<file path="src/rtl/cb_hdr_segmenter.sv">
// Splits TB descriptors into code blocks and emits one registered 64-bit CB header per block.
// Optional statistics counters: define CB_HDR_SEGMENTER_STATS_EN.
module cb_hdr_segmenter #(
  parameter int          NUM_CH   = 4,
  parameter logic [1:0]  HDR_TYPE = 2'b01,
  parameter logic [8:0]  SEQ_INIT = 9'd0,
  localparam int         CH_W     = (NUM_CH > 1) ? $clog2(NUM_CH) : 1
) (
  input  logic            clk,
  input  logic            rst,
  input  logic            s_tb_valid,
  output logic            s_tb_ready,
  input  logic [19:0]     s_tb_length_bytes,
  input  logic [7:0]      s_tb_index,
  input  logic [1:0]      s_tb_tti,
  input  logic [CH_W-1:0] s_tb_ch,
  input  logic [15:0]     s_cb_bits,
  input  logic [15:0]     s_out_bits,
  output logic            m_hdr_valid,
  input  logic            m_hdr_ready,
  output logic [63:0]     m_hdr_data,
  output logic            err_drop
`ifdef CB_HDR_SEGMENTER_STATS_EN
  ,
  output logic [31:0]     stat_cb_cnt,
  output logic [31:0]     stat_tb_cnt,
  output logic [15:0]     stat_drop_cnt
`endif
);

  localparam logic [0:0] ST_IDLE = 1'b0;
  localparam logic [0:0] ST_EMIT = 1'b1;

  logic [0:0]      state;
  logic [22:0]     rem_q;
  logic [15:0]     cb_q;
  logic [15:0]     out_q;
  logic [7:0]      idx_q;
  logic [1:0]      tti_q;
  logic [CH_W-1:0] ch_q;
  logic [8:0]      seq_cnt [NUM_CH];

  logic            xfer;
  logic            bad_desc;
  logic [22:0]     tb_bits;
  logic [22:0]     rem_nxt;
  logic [8:0]      seq_nxt;

  // Builds a header from the remaining bit count; the final block carries whatever is left.
  function automatic logic [63:0] build_hdr(input logic [22:0] rem, input logic [15:0] cb,
                                            input logic [15:0] outb, input logic [8:0] seq,
                                            input logic [7:0] idx, input logic [1:0] tti);
    logic        last;
    logic [15:0] in_len;
    last   = (rem <= {7'd0, cb});
    in_len = last ? rem[15:0] : cb;
    return {outb, in_len, 7'd0, seq, idx, 2'b00, tti, last, 1'b0, HDR_TYPE};
  endfunction

  assign s_tb_ready = !rst && (state == ST_IDLE);
  assign xfer       = m_hdr_valid && m_hdr_ready;
  assign bad_desc   = (s_tb_length_bytes == 20'd0) || (s_cb_bits == 16'd0);
  assign tb_bits    = {s_tb_length_bytes, 3'b000};
  assign rem_nxt    = rem_q - {7'd0, m_hdr_data[47:32]};
  assign seq_nxt    = seq_cnt[ch_q] + 9'd1;

  always_ff @(posedge clk) begin
    if (rst) begin
      state       <= ST_IDLE;
      m_hdr_valid <= 1'b0;
      m_hdr_data  <= '0;
      err_drop    <= 1'b0;
      rem_q       <= '0;
      cb_q        <= '0;
      out_q       <= '0;
      idx_q       <= '0;
      tti_q       <= '0;
      ch_q        <= '0;
      for (int i = 0; i < NUM_CH; i++) seq_cnt[i] <= SEQ_INIT;
    end else begin
      err_drop <= 1'b0;
      case (state)
        ST_IDLE: begin
          if (s_tb_valid) begin
            if (bad_desc) begin
              err_drop <= 1'b1;
            end else begin
              rem_q       <= tb_bits;
              cb_q        <= s_cb_bits;
              out_q       <= s_out_bits;
              idx_q       <= s_tb_index;
              tti_q       <= s_tb_tti;
              ch_q        <= s_tb_ch;
              m_hdr_data  <= build_hdr(tb_bits, s_cb_bits, s_out_bits, seq_cnt[s_tb_ch],
                                       s_tb_index, s_tb_tti);
              m_hdr_valid <= 1'b1;
              state       <= ST_EMIT;
            end
          end
        end
        default: begin
          if (xfer) begin
            seq_cnt[ch_q] <= seq_nxt;
            if (m_hdr_data[3]) begin
              m_hdr_valid <= 1'b0;
              state       <= ST_IDLE;
            end else begin
              rem_q      <= rem_nxt;
              m_hdr_data <= build_hdr(rem_nxt, cb_q, out_q, seq_nxt, idx_q, tti_q);
            end
          end
        end
      endcase
    end
  end

`ifdef CB_HDR_SEGMENTER_STATS_EN
  always_ff @(posedge clk) begin
    if (rst) begin
      stat_cb_cnt   <= '0;
      stat_tb_cnt   <= '0;
      stat_drop_cnt <= '0;
    end else begin
      if (xfer) stat_cb_cnt <= stat_cb_cnt + 32'd1;
      if (xfer && m_hdr_data[3]) stat_tb_cnt <= stat_tb_cnt + 32'd1;
      if (err_drop) stat_drop_cnt <= stat_drop_cnt + 16'd1;
    end
  end
`endif

endmodule

</file>
<file path="config.mk">
export PLATFORM = ihp-sg13g2
export DESIGN_NAME = cb_hdr_segmenter
export DESIGN_NICKNAME = d
export VERILOG_FILES = /design/src/rtl/cb_hdr_segmenter.sv
export SDC_FILE = /design/constraint.sdc
export NUM_CORES = 1
export LEC_CHECK = 0
export ABC_AREA = 1
export BUFFER_PORTS_ARGS = -buffer_cell sg13g2_buf_2
export CORE_AREA = 24 24 207 210
export CTS_BUF_LIST = sg13g2_buf_8
export DETAILED_ROUTE_END_ITERATION = 16
export DIE_AREA = 0 0 231 234
export GPL_ROUTABILITY_DRIVEN = 0
export PLACE_DENSITY = 0.74
export SETUP_SLACK_MARGIN = 0.15
export SYNTH_ARGS = -nofsm -noshare
export SYNTH_HDL_FRONTEND = slang
export SYNTH_SLANG_ARGS = --single-unit
</file>
<file path="constraint.sdc">
create_clock -name clk -period 2.97 [get_ports clk]
set_input_delay 0.297 -clock clk [delete_from_list [all_inputs] [get_ports clk]]
set_output_delay 0.297 -clock clk [all_outputs]
set_load 0.1 [all_outputs]
</file>
<file path="ihp-sg13g2_excerpts/config.mk">
# Some lines of ihp-sg13g2/config.mk
# A value set with ?= is a default, which the design's own settings replace.
export DONT_USE_CELLS += \
sg13g2_lgcp_1 \
sg13g2_sighold \
sg13g2_slgcp_1 \
sg13g2_dfrbp_2
export IO_PLACER_V ?= Metal2
export IO_PLACER_H ?= Metal3
export MIN_ROUTING_LAYER    ?= Metal2
export MAX_ROUTING_LAYER    ?= Metal5
</file>
<file path="ihp-sg13g2_excerpts/tech.lef">
# Some lines of ihp-sg13g2/lef/sg13g2_tech.lef
LAYER Metal1
  TYPE ROUTING ;
  DIRECTION HORIZONTAL ;
  PITCH 0.42 ;
  WIDTH 0.16 ;
END Metal1
LAYER Metal2
  TYPE ROUTING ;
  DIRECTION VERTICAL ;
  PITCH 0.48 ;
  WIDTH 0.20 ;
END Metal2
LAYER Metal3
  TYPE ROUTING ;
  DIRECTION HORIZONTAL ;
  PITCH 0.42 ;
  WIDTH 0.20 ;
END Metal3
LAYER Metal4
  TYPE ROUTING ;
  DIRECTION VERTICAL ;
  PITCH 0.48 ;
  WIDTH 0.20 ;
END Metal4
LAYER Metal5
  TYPE ROUTING ;
  DIRECTION HORIZONTAL ;
  PITCH 0.42 ;
  WIDTH 0.20 ;
END Metal5
# Some lines of ihp-sg13g2/lef/sg13g2_stdcell.lef
SITE CoreSite
  CLASS CORE ;
  SIZE 0.48 BY 3.78 ;
END CoreSite
</file>
<file path="ihp-sg13g2_excerpts/setRC.tcl">
# Some lines of ihp-sg13g2/setRC.tcl
# Resistance in kohm and capacitance in pF, per um of wire. Final timing uses extracted values instead.
set_layer_rc -layer Metal2 -resistance 2.53519E-03 -capacitance 1.69121E-04
set_layer_rc -layer Metal3 -resistance 1.54329E-03 -capacitance 1.82832E-04
set_layer_rc -layer Metal4 -resistance 6.31424E-04 -capacitance 1.66454E-04
set_layer_rc -layer Metal5 -resistance 6.84051E-04 -capacitance 8.57431E-05
set_wire_rc -signal -resistance 2.07259E-03 -capacitance 1.73072E-04
set_wire_rc -clock -resistance 2.48603E-03 -capacitance 1.44812E-04
</file>
<file path="ihp-sg13g2_excerpts/cells.lib">
/* An excerpt, not the whole library; the values are those that the flow read. It holds, for a
   selection of cell families, the type with the most instances after synthesis of the first run. It
   also covers part of the worst setup path after layout of the first run. Some of that path's arcs
   have their delay table, with only the index points near the path's slews and loads. Further
   tables are examples, with their first few index points only. Other cells, attributes and tables
   are omitted. */
/* ihp-sg13g2/lib/sg13g2_stdcell_typ_1p20V_25C.lib */
library (sg13g2_stdcell_typ_1p20V_25C) {
  delay_model : table_lookup;
  capacitive_load_unit (1,pf);
  leakage_power_unit : "1pW";
  time_unit : "1ns";
  voltage_unit : "1V";
  input_threshold_pct_fall : 50;
  input_threshold_pct_rise : 50;
  nom_temperature : 25;
  nom_voltage : 1.2;
  output_threshold_pct_fall : 50;
  output_threshold_pct_rise : 50;
  slew_lower_threshold_pct_fall : 20;
  slew_lower_threshold_pct_rise : 20;
  slew_upper_threshold_pct_fall : 80;
  slew_upper_threshold_pct_rise : 80;
  operating_conditions (sg13g2_stdcell_typ_1p20V_25C) {
    process : 1;
    temperature : 25;
    voltage : 1.2;
  }
  lu_table_template (TIMING_DELAY_7x7ds1) {
    variable_1 : input_net_transition;
    variable_2 : total_output_net_capacitance;
  }
  power_lut_template (passive_POWER_7x1ds1) {
    variable_1 : input_transition_time;
  }
  cell (sg13g2_a21oi_2) {
    area : 14.5152;
    pin (Y) {
      direction : "output";
      function : "!((A1*A2)+B1)";
      timing () {
        related_pin : "A2";
        timing_sense : negative_unate;
        timing_type : combinational;
        cell_fall (TIMING_DELAY_7x7ds1) {
          index_1 ("0.0186, 0.0966, 0.174");
          index_2 ("0.001, 0.0468");
          values ( \
            "0.0407251, 0.137925", \
            "0.0687005, 0.175312", \
            "0.0866366, 0.20758" \
          );
        }
      }
    }
    pin (A1) {
      direction : "input";
      capacitance : 0.00581304;
    }
    pin (A2) {
      direction : "input";
      capacitance : 0.00608028;
    }
    pin (B1) {
      direction : "input";
      capacitance : 0.00564011;
    }
  }
  cell (sg13g2_buf_2) {
    area : 9.072;
    pin (X) {
      direction : "output";
      function : "A";
      timing () {
        related_pin : "A";
        timing_sense : positive_unate;
        timing_type : combinational;
        cell_rise (TIMING_DELAY_7x7ds1) {
          index_1 ("0.0186, 0.0966, 0.174");
          index_2 ("0.001, 0.0468, 0.078");
          values ( \
            "0.0560683, 0.126202, 0.169967", \
            "0.0935084, 0.164723, 0.20844", \
            "0.117733, 0.190429, 0.234213" \
          );
        }
      }
    }
    pin (A) {
      direction : "input";
      capacitance : 0.00261926;
    }
  }
  cell (sg13g2_dfrbpq_1) {
    area : 48.9888;
    cell_leakage_power : 510.516;
    pin (Q) {
      direction : "output";
      function : "IQ";
      timing () {
        related_pin : "CLK";
        timing_sense : non_unate;
        timing_type : rising_edge;
        cell_rise (TIMING_DELAY_7x7ds1) {
          index_1 ("0.0186, 0.0966, 0.174");
          index_2 ("0.0234, 0.039");
          values ( \
            "0.221556, 0.264872", \
            "0.259702, 0.303134", \
            "0.28525, 0.328671" \
          );
        }
      }
    }
    pin (CLK) {
      direction : "input";
      capacitance : 0.00276968;
      internal_power () {
        rise_power (passive_POWER_7x1ds1) {
          index_1 ("0.0186, 0.0966, 0.174");
          values ( \
            "0.0110468, 0.0106605, 0.0106869" \
          );
        }
      }
    }
    pin (D) {
      direction : "input";
      capacitance : 0.00141962;
    }
    pin (RESET_B) {
      direction : "input";
      capacitance : 0.00508666;
    }
    ff (IQ,IQN) {
      clear : "RESET_B'";
      clocked_on : "CLK";
      next_state : "D";
    }
  }
  cell (sg13g2_inv_4) {
    area : 10.8864;
    pin (Y) {
      direction : "output";
      function : "!(A)";
      timing () {
        related_pin : "A";
        timing_sense : negative_unate;
        timing_type : combinational;
        cell_fall (TIMING_DELAY_7x7ds1) {
          index_1 ("0.0966, 0.174, 0.3294");
          index_2 ("0.001, 0.0936");
          values ( \
            "0.0319803, 0.117677", \
            "0.0399339, 0.151627", \
            "0.0498548, 0.202455" \
          );
        }
      }
    }
    pin (A) {
      direction : "input";
      capacitance : 0.0112211;
    }
  }
  cell (sg13g2_nand2_1) {
    area : 7.2576;
    cell_leakage_power : 81.2456;
    pin (Y) {
      direction : "output";
      function : "!(A*B)";
      timing () {
        related_pin : "A";
        timing_sense : negative_unate;
        timing_type : combinational;
        cell_rise (TIMING_DELAY_7x7ds1) {
          index_1 ("0.0186, 0.0966");
          index_2 ("0.001, 0.0234");
          values ( \
            "0.022718, 0.0868603", \
            "0.0437056, 0.129513" \
          );
        }
      }
    }
    pin (A) {
      direction : "input";
      capacitance : 0.00288593;
    }
    pin (B) {
      direction : "input";
      capacitance : 0.00297812;
    }
  }
  cell (sg13g2_nand3_1) {
    area : 9.072;
    pin (Y) {
      direction : "output";
      function : "!(A*B*C)";
      timing () {
        related_pin : "A";
        timing_sense : negative_unate;
        timing_type : combinational;
        cell_fall (TIMING_DELAY_7x7ds1) {
          index_1 ("0.0186, 0.0966");
          index_2 ("0.001, 0.0234, 0.039");
          values ( \
            "0.0439296, 0.180243, 0.273306", \
            "0.0694206, 0.217081, 0.310674" \
          );
        }
      }
    }
    pin (A) {
      direction : "input";
      capacitance : 0.00287977;
    }
    pin (B) {
      direction : "input";
      capacitance : 0.00300949;
    }
    pin (C) {
      direction : "input";
      capacitance : 0.00297917;
    }
  }
  cell (sg13g2_nor2_2) {
    area : 10.8864;
    pin (Y) {
      direction : "output";
      function : "!(A+B)";
      timing () {
        related_pin : "B";
        timing_sense : negative_unate;
        timing_type : combinational;
        cell_rise (TIMING_DELAY_7x7ds1) {
          index_1 ("0.0186, 0.0966");
          index_2 ("0.001, 0.0234");
          values ( \
            "0.0310609, 0.0993172", \
            "0.0515849, 0.133242" \
          );
        }
      }
    }
    pin (A) {
      direction : "input";
      capacitance : 0.00580332;
    }
    pin (B) {
      direction : "input";
      capacitance : 0.00560432;
    }
  }
  cell (sg13g2_o21ai_1) {
    area : 9.072;
    cell_leakage_power : 126.64;
    pin (Y) {
      direction : "output";
      function : "!((A1+A2)*B1)";
    }
    pin (A1) {
      direction : "input";
      capacitance : 0.00337155;
    }
    pin (A2) {
      direction : "input";
      capacitance : 0.0033406;
    }
    pin (B1) {
      direction : "input";
      capacitance : 0.00320963;
    }
  }
}
</file>
Cells and area after synthesis of the first run, for the excerpt's cell types
- instances and area (cell ; count ; total area (µm²)):
    nand2_1 ; 187 ; 1357.2
    o21ai_1 ; 180 ; 1633.0
    dfrbpq_1 ; 161 ; 7887.2
    nand3_1 ; 65 ; 589.7
    a21oi_2 ; 11 ; 159.7
    nor2_2 ; 4 ; 43.5
    buf_2 ; 3 ; 27.2
    inv_4 ; 1 ; 10.9
    other types (26) ; 669 ; 5705.9
    total ; 1281 ; 17414.2

Worst setup path after layout of the first run, arc by arc
Extracted parasitics: loads include the wires, and delays are computed at the effective capacitance, not at the whole load.
- path type: reg-to-reg
- launch clock arrival: 0.3011 ns
- arcs (cell ; pins ; edge in and out ; input wire delay (ns) ; slew at the input (ns) ; output load (pF) ; arc delay (ns) ; arrival at the output (ns)):
    dfrbpq_1 ; CLK to Q ; rise to rise ; 0.0000 ; 0.0259 ; 0.0243 ; 0.2275 ; 0.5286
    inv_4 ; A to Y ; rise to fall ; 0.0003 ; 0.1047 ; 0.0073 ; 0.0389 ; 0.5678
    nand2_1 ; A to Y ; fall to rise ; 0.0000 ; 0.0257 ; 0.0068 ; 0.0417 ; 0.6095
    a21oi_2 ; A2 to Y ; rise to fall ; 0.0000 ; 0.0515 ; 0.0188 ; 0.0918 ; 0.7013
    nand2_2 ; A to Y ; fall to rise ; 0.0002 ; 0.0746 ; 0.0077 ; 0.0459 ; 0.7474
    nand3_1 ; A to Y ; rise to fall ; 0.0001 ; 0.0357 ; 0.0135 ; 0.1268 ; 0.8743
    nand2_2 ; A to Y ; fall to rise ; 0.0001 ; 0.1336 ; 0.0074 ; 0.0574 ; 0.9319
    nand3_1 ; A to Y ; rise to fall ; 0.0000 ; 0.0452 ; 0.0134 ; 0.1301 ; 1.0620
    nand2_2 ; A to Y ; fall to rise ; 0.0001 ; 0.1315 ; 0.0188 ; 0.0824 ; 1.1446
    nand3_1 ; A to Y ; rise to fall ; 0.0001 ; 0.0658 ; 0.0112 ; 0.1246 ; 1.2693
    nand2_2 ; A to Y ; fall to rise ; 0.0001 ; 0.1176 ; 0.0106 ; 0.0617 ; 1.3311
    nand2_1 ; A to Y ; rise to fall ; 0.0000 ; 0.0480 ; 0.0066 ; 0.0642 ; 1.3954
    (+4 left out) ; - ; - ; - ; - ; - ; - ; -
    nor2_1 ; A to Y ; fall to rise ; 0.0000 ; 0.0380 ; 0.0050 ; 0.0712 ; 1.6888
    nand2_1 ; A to Y ; rise to fall ; 0.0000 ; 0.0627 ; 0.0069 ; 0.0708 ; 1.7595
    nor2b_1 ; A to Y ; fall to rise ; 0.0001 ; 0.0580 ; 0.0070 ; 0.0840 ; 1.8436
    nand3_1 ; A to Y ; rise to fall ; 0.0001 ; 0.0793 ; 0.0065 ; 0.0991 ; 1.9428
    nor2_2 ; B to Y ; fall to rise ; 0.0000 ; 0.0830 ; 0.0037 ; 0.0576 ; 2.0004
    a21oi_1 ; A1 to Y ; rise to fall ; 0.0000 ; 0.0450 ; 0.0063 ; 0.0730 ; 2.0734
    nand2_2 ; B to Y ; fall to rise ; 0.0000 ; 0.0587 ; 0.0278 ; 0.0811 ; 2.1546
    buf_1 ; A to X ; rise to rise ; 0.0001 ; 0.0732 ; 0.0251 ; 0.1434 ; 2.2982
    buf_2 ; A to X ; rise to rise ; 0.0005 ; 0.1084 ; 0.0405 ; 0.1582 ; 2.4569
    nand3_1 ; A to Y ; rise to fall ; 0.0009 ; 0.0924 ; 0.0051 ; 0.0948 ; 2.5525
    nand3_1 ; B to Y ; fall to rise ; 0.0000 ; 0.0808 ; 0.0040 ; 0.0615 ; 2.6141
    a21oi_1 ; A1 to Y ; rise to fall ; 0.0000 ; 0.0557 ; 0.0065 ; 0.0781 ; 2.6923
- data arrival time: 2.6923 ns
- data required time: 3.1441 ns
- slack: 0.4518 ns

==> out/metrics.yaml, run 1 <==
fmax_mhz: 397
ant_nets: 0
hold_path_class: "in -> reg"
dr_wl_metal3_um: 18000
ys.warnings.count: 1
hold_violations: 0
metal4WireLength_um: 1570
clkTransAtPathRegs_ps: 30
post-place-cells: 1593
synth_cell_types: 34
cp-end-kind: "register"
layout_commonest_cell: "nand2_1"
clock-root-buffer: "buf_8"
antenna_found_initial: 0
stdcell_count: 1643
overflow: 0
worstPathArrival_ps: 2690
drive_gt1_share_pct: 14.0
slowest_stage: "dfrbpq_1"
seq_area_frac_synth_pct: 45.3
metal2_length_um: 19800
setup_viol: 0
clk_path_buf_depth: 3
syn-instance-count: 1281
cts_htree_levels: 5
finalCritPeriodShare_pct: 84.8
synth_area_um2: 17400
min_period_ps: 2520
vias: 9596
total_power_uw: 6490
hp-start: "s_tb_index[3]"
r2r_cells: 27
p_per_area_nw_per_um2: 309
synth_top_area_share_pct: 45.3
hold_depth: 3
routed_wl_um: 39400
dr.pass1.iters: 4
die-height_um: 234
drt-initial-drc-count: 622
io_pins: 135
coreArea_um2: 33200
area_growth_pct: 20.5
start_util_pct: 52.5
cts_buffers: 49
synth_seq_cells: 161
portBuffers: 123
critical_path_buf_inv_count: 4
grt_max_degree: 17
insertion_delay_ps: 310
critPathRequiredTime_ps: 3140
yosysTopAreaCell: "dfrbpq_1"
clock_sinks: 161
slowest_delay_ps: 230
die-area_um2: 54100
status: "complete, but fails checks"
cp_top_family: "simple AND/OR/NAND/NOR gates"
r2r_end: "m_hdr_data[34]$_SDFFE_PP0P_"
crit_fanout: 8
core.rowCount: 48
drc_errors: 0
holdPathEnd: "idx_q[3]$_SDFFE_PP0P_"
viasPerCell: 5.84
postCtsSetupBuffers: 0
cts_tree: "done"
critPathKind: "reg -> reg"
dpl.hpwl_um: 31700
worstMarginPinSlew_ps: 468
vdd_ir_drop_max_mv: 5.90
path_depth: 27
synth_area_leaders: "dfrbpq_1 (45%), o21ai_1 (9.4%), a21oi_1 (8.0%)"
fin_tns_setup_ps: 0
mostFrequentLayoutCells: "nand2_1 (187), o21ai_1 (180), dfrbpq_1 (161), tiehi (161), a21oi_1 (154)"
grt_pass1_wl_um: 61500
rrSetupSlack_ps: 450
grt_pass1_vias: 9441
rsz0062_at_grt: "false"
relSlewSlack_pct: 81.3
tap-cell-count: 0
r2r-start: "rem_q[1]$_SDFFE_PP0P_"
skew_ps: 8.42
grt_usage_pct: 9.59
final_nets: 1712
violations: "fanout limit"
max_cap_violations: 0
utilization_pct: 63.3
chipWidth_um: 231
leakage_uw: 0.852
crit_path_start_kind: "register"
antenna_cells: 0
wire_per_inst_um: 24.0
slew_viol_final: 0
drv_fanout: 1
num-fill-cells: 1844
syn_avg_cell_area_um2: 13.6
synthesized netlist by cell type:
library cell  number
nand2_1          187
o21ai_1          180
dfrbpq_1         161
a21oi_1          154
inv_1            148
nor2_1            78
buf_1             77
nand3_1           65
a22oi_1           58
nand2_2           32
nor2b_1           24
nand2b_1          20
xnor2_1           14
a221oi_1          13
a21oi_2           11
nor3_1            11
nand4_1            6
nor4_1             5
buf_8              4
nand3b_1           4
nor2_2             4
xor2_1             4
a21o_1             3
buf_2              3
or2_1              3
and2_1             2
buf_4              2
inv_2              2
and3_1             1
inv_4              1
mux2_1             1
nand2b_2           1
tiehi              1
tielo              1
layer usage:
metal,vias to the layer above,track usage (%),part of all wire (%)
Metal3,298,15.6,46
Metal4,6,0.0566,4.0
Metal5,-,0,0.048
Metal1,4961,-,-
Metal2,4331,23.6,50
repair_timing:
action,in CTS,in global routing
hold buffers,0,0
gates resized for setup,0,5
endpoints found under the setup margin,0,9
worst register-to-register path, stage delays in order, from the launching register on:
cell	delay (ps)
dfrbpq_1	230
inv_4	40
nand2_1	40
a21oi_2	90
nand2_2	50
nand3_1	130
nand2_2	60
nand3_1	130
nand2_2	80
nand3_1	120
nand2_2	60
nand2_1	60
nand2_2	60
inv_1	50
nand2_1	60
nand2_1	60
nor2_1	70
nand2_1	70
nor2b_1	80
nand3_1	100
nor2_2	60
a21oi_1	70
nand2_2	80
buf_1	140
buf_2	160
nand3_1	100
nand3_1	60
a21oi_1	80
worst max-delay path by stage:
stage / end / start
CTS: m_hdr_data[34]$_SDFFE_PP0P_ / rem_q[1]$_SDFFE_PP0P_
global placement: rem_q[20]$_SDFFE_PP0P_ / s_tb_length_bytes[16]
finish: m_hdr_data[34]$_SDFFE_PP0P_ / rem_q[1]$_SDFFE_PP0P_
detailed placement: m_hdr_data[34]$_SDFFE_PP0P_ / rem_q[1]$_SDFFE_PP0P_
global route: m_hdr_data[34]$_SDFFE_PP0P_ / rem_q[1]$_SDFFE_PP0P_
floorplan: m_hdr_data[43]$_SDFFE_PP0P_ / m_hdr_data[35]$_SDFFE_PP0P_
state kept, by name, indices dropped and copies added (netlist names), named ones only:
register,flops
state,1
tti_q,2
m_hdr_valid,1
out_q,16
rem_q,23
ch_q,2
m_hdr_data,53
err_drop,1
seq_cnt,36
idx_q,8
cb_q,16
power breakdown:
| part | internal [µW] | switching [µW] | total, µW |
|---|---|---|---|
| registers | 3150 | 76.5 | 3230 |
| clock network | 1210 | 655 | 1860 |
| logic | 396 | 1010 | 1400 |
kinds of logic after synthesis:
kind of cell | after synthesis | synth area share [%]
flip-flops | 161 | 45.3
buffers and inverters | 237 | 8.85
AO/OA/AOI/OAI | 419 | 23.2
XOR/XNOR | 18 | 1.50
AND/OR/NAND/NOR | 443 | 20.9
multiplexers | 1 | 0.104
other | 2 | 0.0834
stage by stage:
stage	setup WS (ps)	hold WS, ps	cell area (µm²)
2_1_floorplan	507	268	18700
3_3_place_gp	444	280	19800
3_5_place_dp	397	282	19800
4_1_cts	384	135	21000
5_1_grt	166	130	21000
6_report	452	165	21000
layout make-up:
| cell class | count | area, µm² | share of cell area (%) |
|---|---|---|---|
| sequential | 161 | 7890 | 37.6 |
| timing repair buffer | 228 | 1890 | 9.01 |
| clock inverter | 1 | 5.44 | 0.0259 |
| tie | 172 | 1250 | 5.95 |
| inverter | 151 | 831 | 3.96 |
| clock buffer | 49 | 1160 | 5.51 |
| multi-input combinational | 881 | 7970 | 38.0 |
Note: power is estimated with default switching activity, not from simulation.
==> run 2: changes to the inputs <==
Settings changed: PLACE_DENSITY 0.74 to 0.78.
Clock period 2.97 ns to 2.15 ns, I/O delays scaled along.
==> run 2 against run 1 <==
Net effect:
- the flow finishes with violations (fanout limit, setup timing)
- non-clock buffer count increased by 93
- largest cell class unchanged
- final cell count increased by 5.8%
- die area unchanged
- utilization increased by 2.8 points
- critical path depth decreased by 2
- sequential cell count unchanged
- critical path type unchanged
- total power increased by 43%
- critical endpoint is now m_hdr_data[46]$_SDFFE_PP0P_
- sequential power increased by 38%
- first-iteration DRC count decreased by 6.3%
- worst hold slack got worse by 76 ps
- routed wire length increased by 6.4%
- combinational power increased by 59%
==> out/metrics.yaml, run 2 (synthesized netlist as in run 1, its figures left out) <==
pwr-share-clk_pct: 28.0  # -0.7 points
fmax_mhz: 431  # +8.7%
hold_violations: 0  # unchanged
place_area_um2: 20500  # +3.3%
violations: "fanout limit, setup timing"
sw_frac_of_total_pct: 27.4  # +0.63 points
drc_errors: 0  # unchanged
coreArea_um2: 33200  # unchanged
tap-cell-count: 0  # unchanged
timing.final.ws_setup_ps: -168  # -619 ps
vias: 10100  # +5.2%
max_cap_violations: 0  # unchanged
cp-end-kind: "register"
grt_pass1_vias: 9914  # +5.0%
antenna_found_initial: 0  # unchanged
finalCritPeriodShare_pct: 108  # +23 points
hold_path_class: "in -> reg"
dpl.hpwl_um: 32800  # +3.7%
insertion_delay_ps: 310  # about the same
clk_path_buf_depth: 3  # unchanged
start_util_pct: 52.5  # unchanged
largest_reg_flops: 53  # unchanged
dr_wl_metal3_um: 18400  # +2.4%
dr.pass1.iters: 5  # +1
hp-start: "s_out_bits[11]"
viasPerCell: 5.81  # -0.53%
cts_tree: "done"
critPathRequiredTime_ps: 2330  # -810 ps
metal2_length_um: 20900  # +5.7%
critPathKind: "reg -> reg"
sequentialPowerShare_pct: 48.1  # -1.6 points
overflow: 0  # unchanged
leakage_uw: 0.812  # -4.8%
final_nets: 1805  # +5.4%
p_comb_share_pct: 23.9  # +2.3 points
slew_viol_final: 0  # unchanged
holdPathEnd: "out_q[11]$_SDFFE_PP0P_"
worstPathArrival_ps: 2500  # -190 ps
cts_htree_levels: 5  # unchanged
drt-initial-drc-count: 583  # -6.3%
drive_gt1_share_pct: 16.3  # +2.3 points
r2r_end: "m_hdr_data[46]$_SDFFE_PP0P_"
vdd_ir_drop_max_mv: 8.54  # +45%
dp_slack_ps: -136  # -533 ps
r2r-start: "m_hdr_data[35]$_SDFFE_PP0P_"
drv_fanout: 1  # unchanged
crit_path_start_kind: "register"
io_pins: 135  # unchanged
multi_input_area_um2: 8070  # +1.2%
grt_pass1_wl_um: 64300  # +4.5%
setup_viol: 17  # +17
fin_tns_setup_ps: -2290  # -2290 ps
worstMarginPinSlew_ps: 312  # -155 ps
p_int_uw: 6730  # +42%
antenna_cells: 0  # unchanged
metal4WireLength_um: 2410  # +54%
skew_ps: 9.78  # +1.36 ps
p_per_area_nw_per_um2: 423  # +37%
die-area_um2: 54100  # unchanged
clkTransAtPathRegs_ps: 30  # about the same
crit_fanout: 7  # -1
ant_nets: 0  # unchanged
whs_ps: 88.8  # -76.5 ps
core.rowCount: 48  # unchanged
rrSetupSlack_ps: -170  # -620 ps
relSlewSlack_pct: 87.5  # +6.2 points
regMostFlops: "m_hdr_data"
clock-root-buffer: "buf_8"
grt_usage_pct: 10.0  # +0.44 points
reg.largest.list: "m_hdr_data (53), seq_cnt (36), rem_q (23)"
mostFrequentLayoutCells: "o21ai_1 (180), buf_1 (174), nand2_1 (172)"
die-height_um: 234  # unchanged
cts_buffers: 49  # unchanged
hold_depth: 3  # unchanged
clock_sinks: 161  # unchanged
rsz0062_at_grt: "true"
grt_max_degree: 17  # unchanged
r2r_cells: 25  # -7.4%
wire_per_inst_um: 24.1  # +0.55%
layout_commonest_cell: "o21ai_1"
seqCellArea_um2: 7900  # +0.21%
cts_hold_buf: 0  # unchanged
chipWidth_um: 231  # unchanged
area_growth_pct: 25.8
switchingPower_uw: 2540  # +46%
final_cell_area_um2: 21900  # +4.3%
min_period_ps: 2320  # -201 ps
routed_wl_um: 41900  # +6.4%
portBuffers: 123  # unchanged
num-fill-cells: 1782  # -3.4%
status: "complete, but fails checks"
-- run 2: through the flow --
stage / cells / utilization, % / power (µW)
after floorplan: 1451 / - / 5940
after CTS: 1730 / 65.6 / 9190
after detailed placement: 1670 / 61.7 / 6560
after global placement: 1670 / 61.7 / 6510
final: 1738 / 66.0 / 9270
after global routing: 1738 / 66.0 / 9630
-- run 2: worst max path at each step --
stage | endpoint | slack (ps) | from
2_1_floorplan | m_hdr_data[43]$_SDFFE_PP0P_ | -100 | m_hdr_data[32]$_SDFFE_PP0P_
3_3_place_gp | m_hdr_data[32]$_SDFFE_PP0P_ | -70 | m_hdr_data[35]$_SDFFE_PP0P_
3_5_place_dp | m_hdr_data[32]$_SDFFE_PP0P_ | -140 | m_hdr_data[35]$_SDFFE_PP0P_
4_1_cts | m_hdr_data[32]$_SDFFE_PP0P_ | -110 | m_hdr_data[35]$_SDFFE_PP0P_
5_1_grt | m_hdr_data[32]$_SDFFE_PP0P_ | -370 | rem_q[0]$_SDFFE_PP0P_
6_report | m_hdr_data[46]$_SDFFE_PP0P_ | -170 | m_hdr_data[35]$_SDFFE_PP0P_
-- run 2: layout make-up --
class                           instances  area share, %
Tie cell                              172           5.70
Multi-Input combinational cell        881           36.9
Clock inverter                          3         0.0745
Clock buffer                           49           5.28
Timing Repair Buffer                  321           12.2
Inverter                              151           3.82
Sequential cell                       161           36.1
-- run 2: worst max-delay path, cell delays in order (launching register included) --
cell and delay, ps:
dfrbpq_2 190, nor2b_2 100, nor2_2 70, nand3_1 120, nand2_2 50, nand3_1 120, nand2_2 70, nand3_1 150
nand2_2 70, nand2_2 50, nand2_2 40, nand2_2 50, nand2_2 40, nand2_2 50, nand2_2 50, nand2b_2 100
nand3b_1 100, nand2_2 70, nor2_2 50, nand2_1 70, nor2_2 110, nand2_2 130, buf_8 120, nand2_2 30
nand3_1 120, a21oi_2 80
-- run 2: power by group through the flow --
stage / combinational [µW] / clock, µW / sequential [µW]
global route: 2410 / 2740 / 4480
CTS: 2120 / 2610 / 4460
global placement: 2030 / 0 / 4480
finish: 2220 / 2590 / 4460
detailed placement: 2070 / 0 / 4490
floorplan: 1120 / 0 / 4820
-- run 2: what timing repair did --
action / in CTS / in global routing
setup endpoints to repair: 17 / 31
resized for setup: 10 / 30
pin swaps: 11 / 21
setup buffers: 8 / 8
-- run 2: metal layers --
metal	global-route usage (%)	vias up	part of all wire, %
Metal5	0	-	0.29
Metal4	0.307	16	5.8
Metal1	-	5164	-
Metal2	24.7	4510	50
Metal3	16.1	407	44
==> run 3: changes to the inputs <==
Settings changed: ABC_AREA 1 to default, CORE_AREA 24 24 207 210 to 24 24 218 221, DIE_AREA 0 0 231 234 to 0 0 242 245, GPL_TIMING_DRIVEN from default to 0, PLACE_DENSITY 0.78 to 0.76.
==> run 3 against run 2 <==
Net effect:
- the flow still finishes with violations (fanout limit, setup timing)
- total power is 6.6% higher
- worst hold slack worse by 3.9 ps
- sequential cell count stayed put
- non-clock buffer count is 77 higher
- fmax is 17% lower
- final cell count is 4.3% higher
- critical path type unchanged
- highest routed layer unchanged
==> out/metrics.yaml, run 3 <==
cts_buffers: 49  # unchanged
cts_htree_levels: 5  # unchanged
synth_cell_types: 40  # +18%
synth.most_common_cell: "dfrbpq_1"
synth_area_um2: 19500  # +12%
vias: 11800  # +17%
cts_hold_buf: 0  # unchanged
clock_sinks: 161  # unchanged
cp-end-kind: "register"
insertion_delay_ps: 310  # about the same
antenna_cells: 0  # unchanged
syn_avg_cell_area_um2: 14.8  # +9.0%
status: "complete, but fails checks"
cts_tree: "done"
violations: "fanout limit, setup timing"
mostFrequentLayoutCells: "buf_1 (190), tiehi (161), dfrbpq_1 (154)"
skew_ps: 10.3  # +0.513 ps
drc_errors: 0  # unchanged
max_cap_violations: 0  # unchanged
finalCritPeriodShare_pct: 130  # +22 points
dpl.hpwl_um: 43000  # +31%
ant_nets: 0  # unchanged
ys_top_cells_by_count: "dfrbpq_1 (161), nand2_1 (157), o21ai_1 (125), nor2_1 (107)"
dr.pass1.iters: 5  # unchanged
drive_gt1_share_pct: 17.8  # +1.5 points
timing.final.ws_setup_ps: -650  # -482 ps
hold_violations: 0  # unchanged
die-height_um: 245  # +4.7%
start_util_pct: 52.3  # -0.20 points
chipWidth_um: 242  # +4.8%
layout_commonest_cell: "buf_1"
slew_viol_final: 0  # unchanged
clkTransAtPathRegs_ps: 30  # about the same
overflow: 0  # unchanged
rsz0062_at_grt: "true"
worstPathArrival_ps: 2980  # +480 ps
drt-initial-drc-count: 1063  # +82%
metal2_length_um: 26500  # +27%
syn-instance-count: 1319  # +3.0%
routed_wl_um: 56400  # +35%
coreArea_um2: 37400  # +13%
regMostFlops: "m_hdr_data"
ys.warnings.count: 1  # unchanged
rrSetupSlack_ps: -650  # -480 ps
critPathRequiredTime_ps: 2330  # about the same
tap-cell-count: 0  # unchanged
total_power_uw: 9890  # +6.6%
portBuffers: 118  # -4.1%
core.rowCount: 51  # +6.3%
hold_path_class: "in -> reg"
largest_reg_flops: 53  # unchanged
yosysTopAreaCell: "dfrbpq_1"
synth_seq_cells: 161  # unchanged
whs_ps: 84.9  # -3.86 ps
ys.flop_type: "dfrbpq_1"
seq_area_frac_synth_pct: 40.4  # -4.9 points
die-area_um2: 59300  # +9.7%
utilization_pct: 67.7  # +1.7 points
grt_pass1_wl_um: 81900  # +27%
dr_wl_metal3_um: 23600  # +28%
min_period_ps: 2800  # +482 ps
vdd_ir_drop_max_mv: 7.52  # -12%
viasPerCell: 6.51  # +12%
p_per_area_nw_per_um2: 391  # -7.7%
drv_fanout: 1  # unchanged
antenna_found_initial: 0  # unchanged
metal4WireLength_um: 5910  # +140%
grt_max_degree: 17  # unchanged
io_pins: 135  # unchanged
clock-root-buffer: "buf_8"
worstMarginPinSlew_ps: 421  # +109 ps
synth_area_leaders: "dfrbpq_1 (40%), nand2_1 (5.8%), o21ai_1 (5.8%)"
crit_path_start_kind: "register"
grt_usage_pct: 12.1  # +2.0 points
area_growth_pct: 29.5
setup_viol: 21  # +4
synth_top_area_share_pct: 40.4  # -4.9 points
wire_per_inst_um: 31.1  # +29%
relSlewSlack_pct: 83.2  # -4.3 points
grt_pass1_vias: 11200  # +13%
dp_slack_ps: -1300  # -1160 ps
clk_path_buf_depth: 3  # unchanged
final_nets: 1878  # +4.0%
fmax_mhz: 357  # -17%
reg.largest.list: "m_hdr_data (53), seq_cnt (36), rem_q (23)"
critPathKind: "reg -> reg"
leakage_uw: 0.922  # +14%
crit_fanout: 8  # +1
[run 3: through the flow]
stage	setup TNS, ps	cell area (µm²)	std cells
2_1_floorplan	-6030	20900	1489
5_1_grt	-12900	25300	1812
3_5_place_dp	-76550	22500	1689
3_3_place_gp	-52040	21900	1607
6_report	-10190	25300	1812
4_1_cts	-10130	24400	1776
[run 3: per-layer routing]
layer / share of wire, % / track usage (%) / vias up
Metal1: - / - / 5570
Metal2: 47 / 29.6 / 5386
Metal3: 42 / 18.5 / 805
Metal4: 10 / 1.15 / 44
Metal5: 0.61 / 0.0702 / -
[run 3: final cells by class]
| type | count | area, µm² |
|---|---|---|
| Fill cell | 1828 | 12100 |
| Multi-Input combinational cell | 957 | 10300 |
| Sequential cell | 161 | 7900 |
| Timing Repair Buffer | 270 | 2770 |
| Buffer | 128 | 1510 |
| Tie cell | 172 | 1250 |
| Clock buffer | 49 | 1160 |
| Inverter | 71 | 388 |
| Clock inverter | 4 | 21.8 |
[run 3: logic make-up after synthesis]
family | after synthesis | synth area share (%)
compound gates | 326 | 17.4
xor+xnor | 43 | 3.19
buf+inv | 199 | 8.40
flops | 161 | 40.4
mux | 40 | 5.55
other cells | 2 | 0.0743
simple gates | 548 | 25.0
[run 3: report_power, final]
| part | internal, µW | switching, µW |
|---|---|---|
| Combinational | 1170 | 1700 |
| Clock | 1670 | 963 |
| Sequential | 4290 | 86.0 |
| Total | 7140 | 2750 |
[run 3: path summary, 6_finish.rpt]
path / startpoint / to / depth (start not counted)
hold / removal: s_out_bits[7] / out_q[7]$_SDFFE_PP0P_ / 3
setup reg to reg: m_hdr_data[32]$_SDFFE_PP0P_ / m_hdr_data[32]$_SDFFE_PP0P_ / 22
setup / recovery: m_hdr_data[32]$_SDFFE_PP0P_ / m_hdr_data[32]$_SDFFE_PP0P_ / 22
hold reg to reg: out_q[1]$_SDFFE_PP0P_ / out_q[1]$_SDFFE_PP0P_ / 2
[run 3: what timing repair did]
item | CTS | global route
pin swaps | 32 | 52
setup buffers | 34 | 36
hold endpoints to repair | 0 | 0
setup endpoints to repair | 92 | 86
resized for setup | 92 | 83
[run 3: worst max-delay path: stages, from the launching register on]
cell	delay, ps
dfrbpq_2	200
buf_16	80
nor2b_2	100
buf_8	90
nand3_1	130
a21o_1	170
buf_8	90
buf_16	70
a221oi_1	190
a21o_2	170
buf_8	80
xnor2_1	120
buf_2	140
a22oi_1	100
o21ai_1	80
a21oi_2	120
a21o_1	150
buf_8	90
buf_16	70
buf_16	70
buf_1	70
a221oi_1	160
a21o_1	150
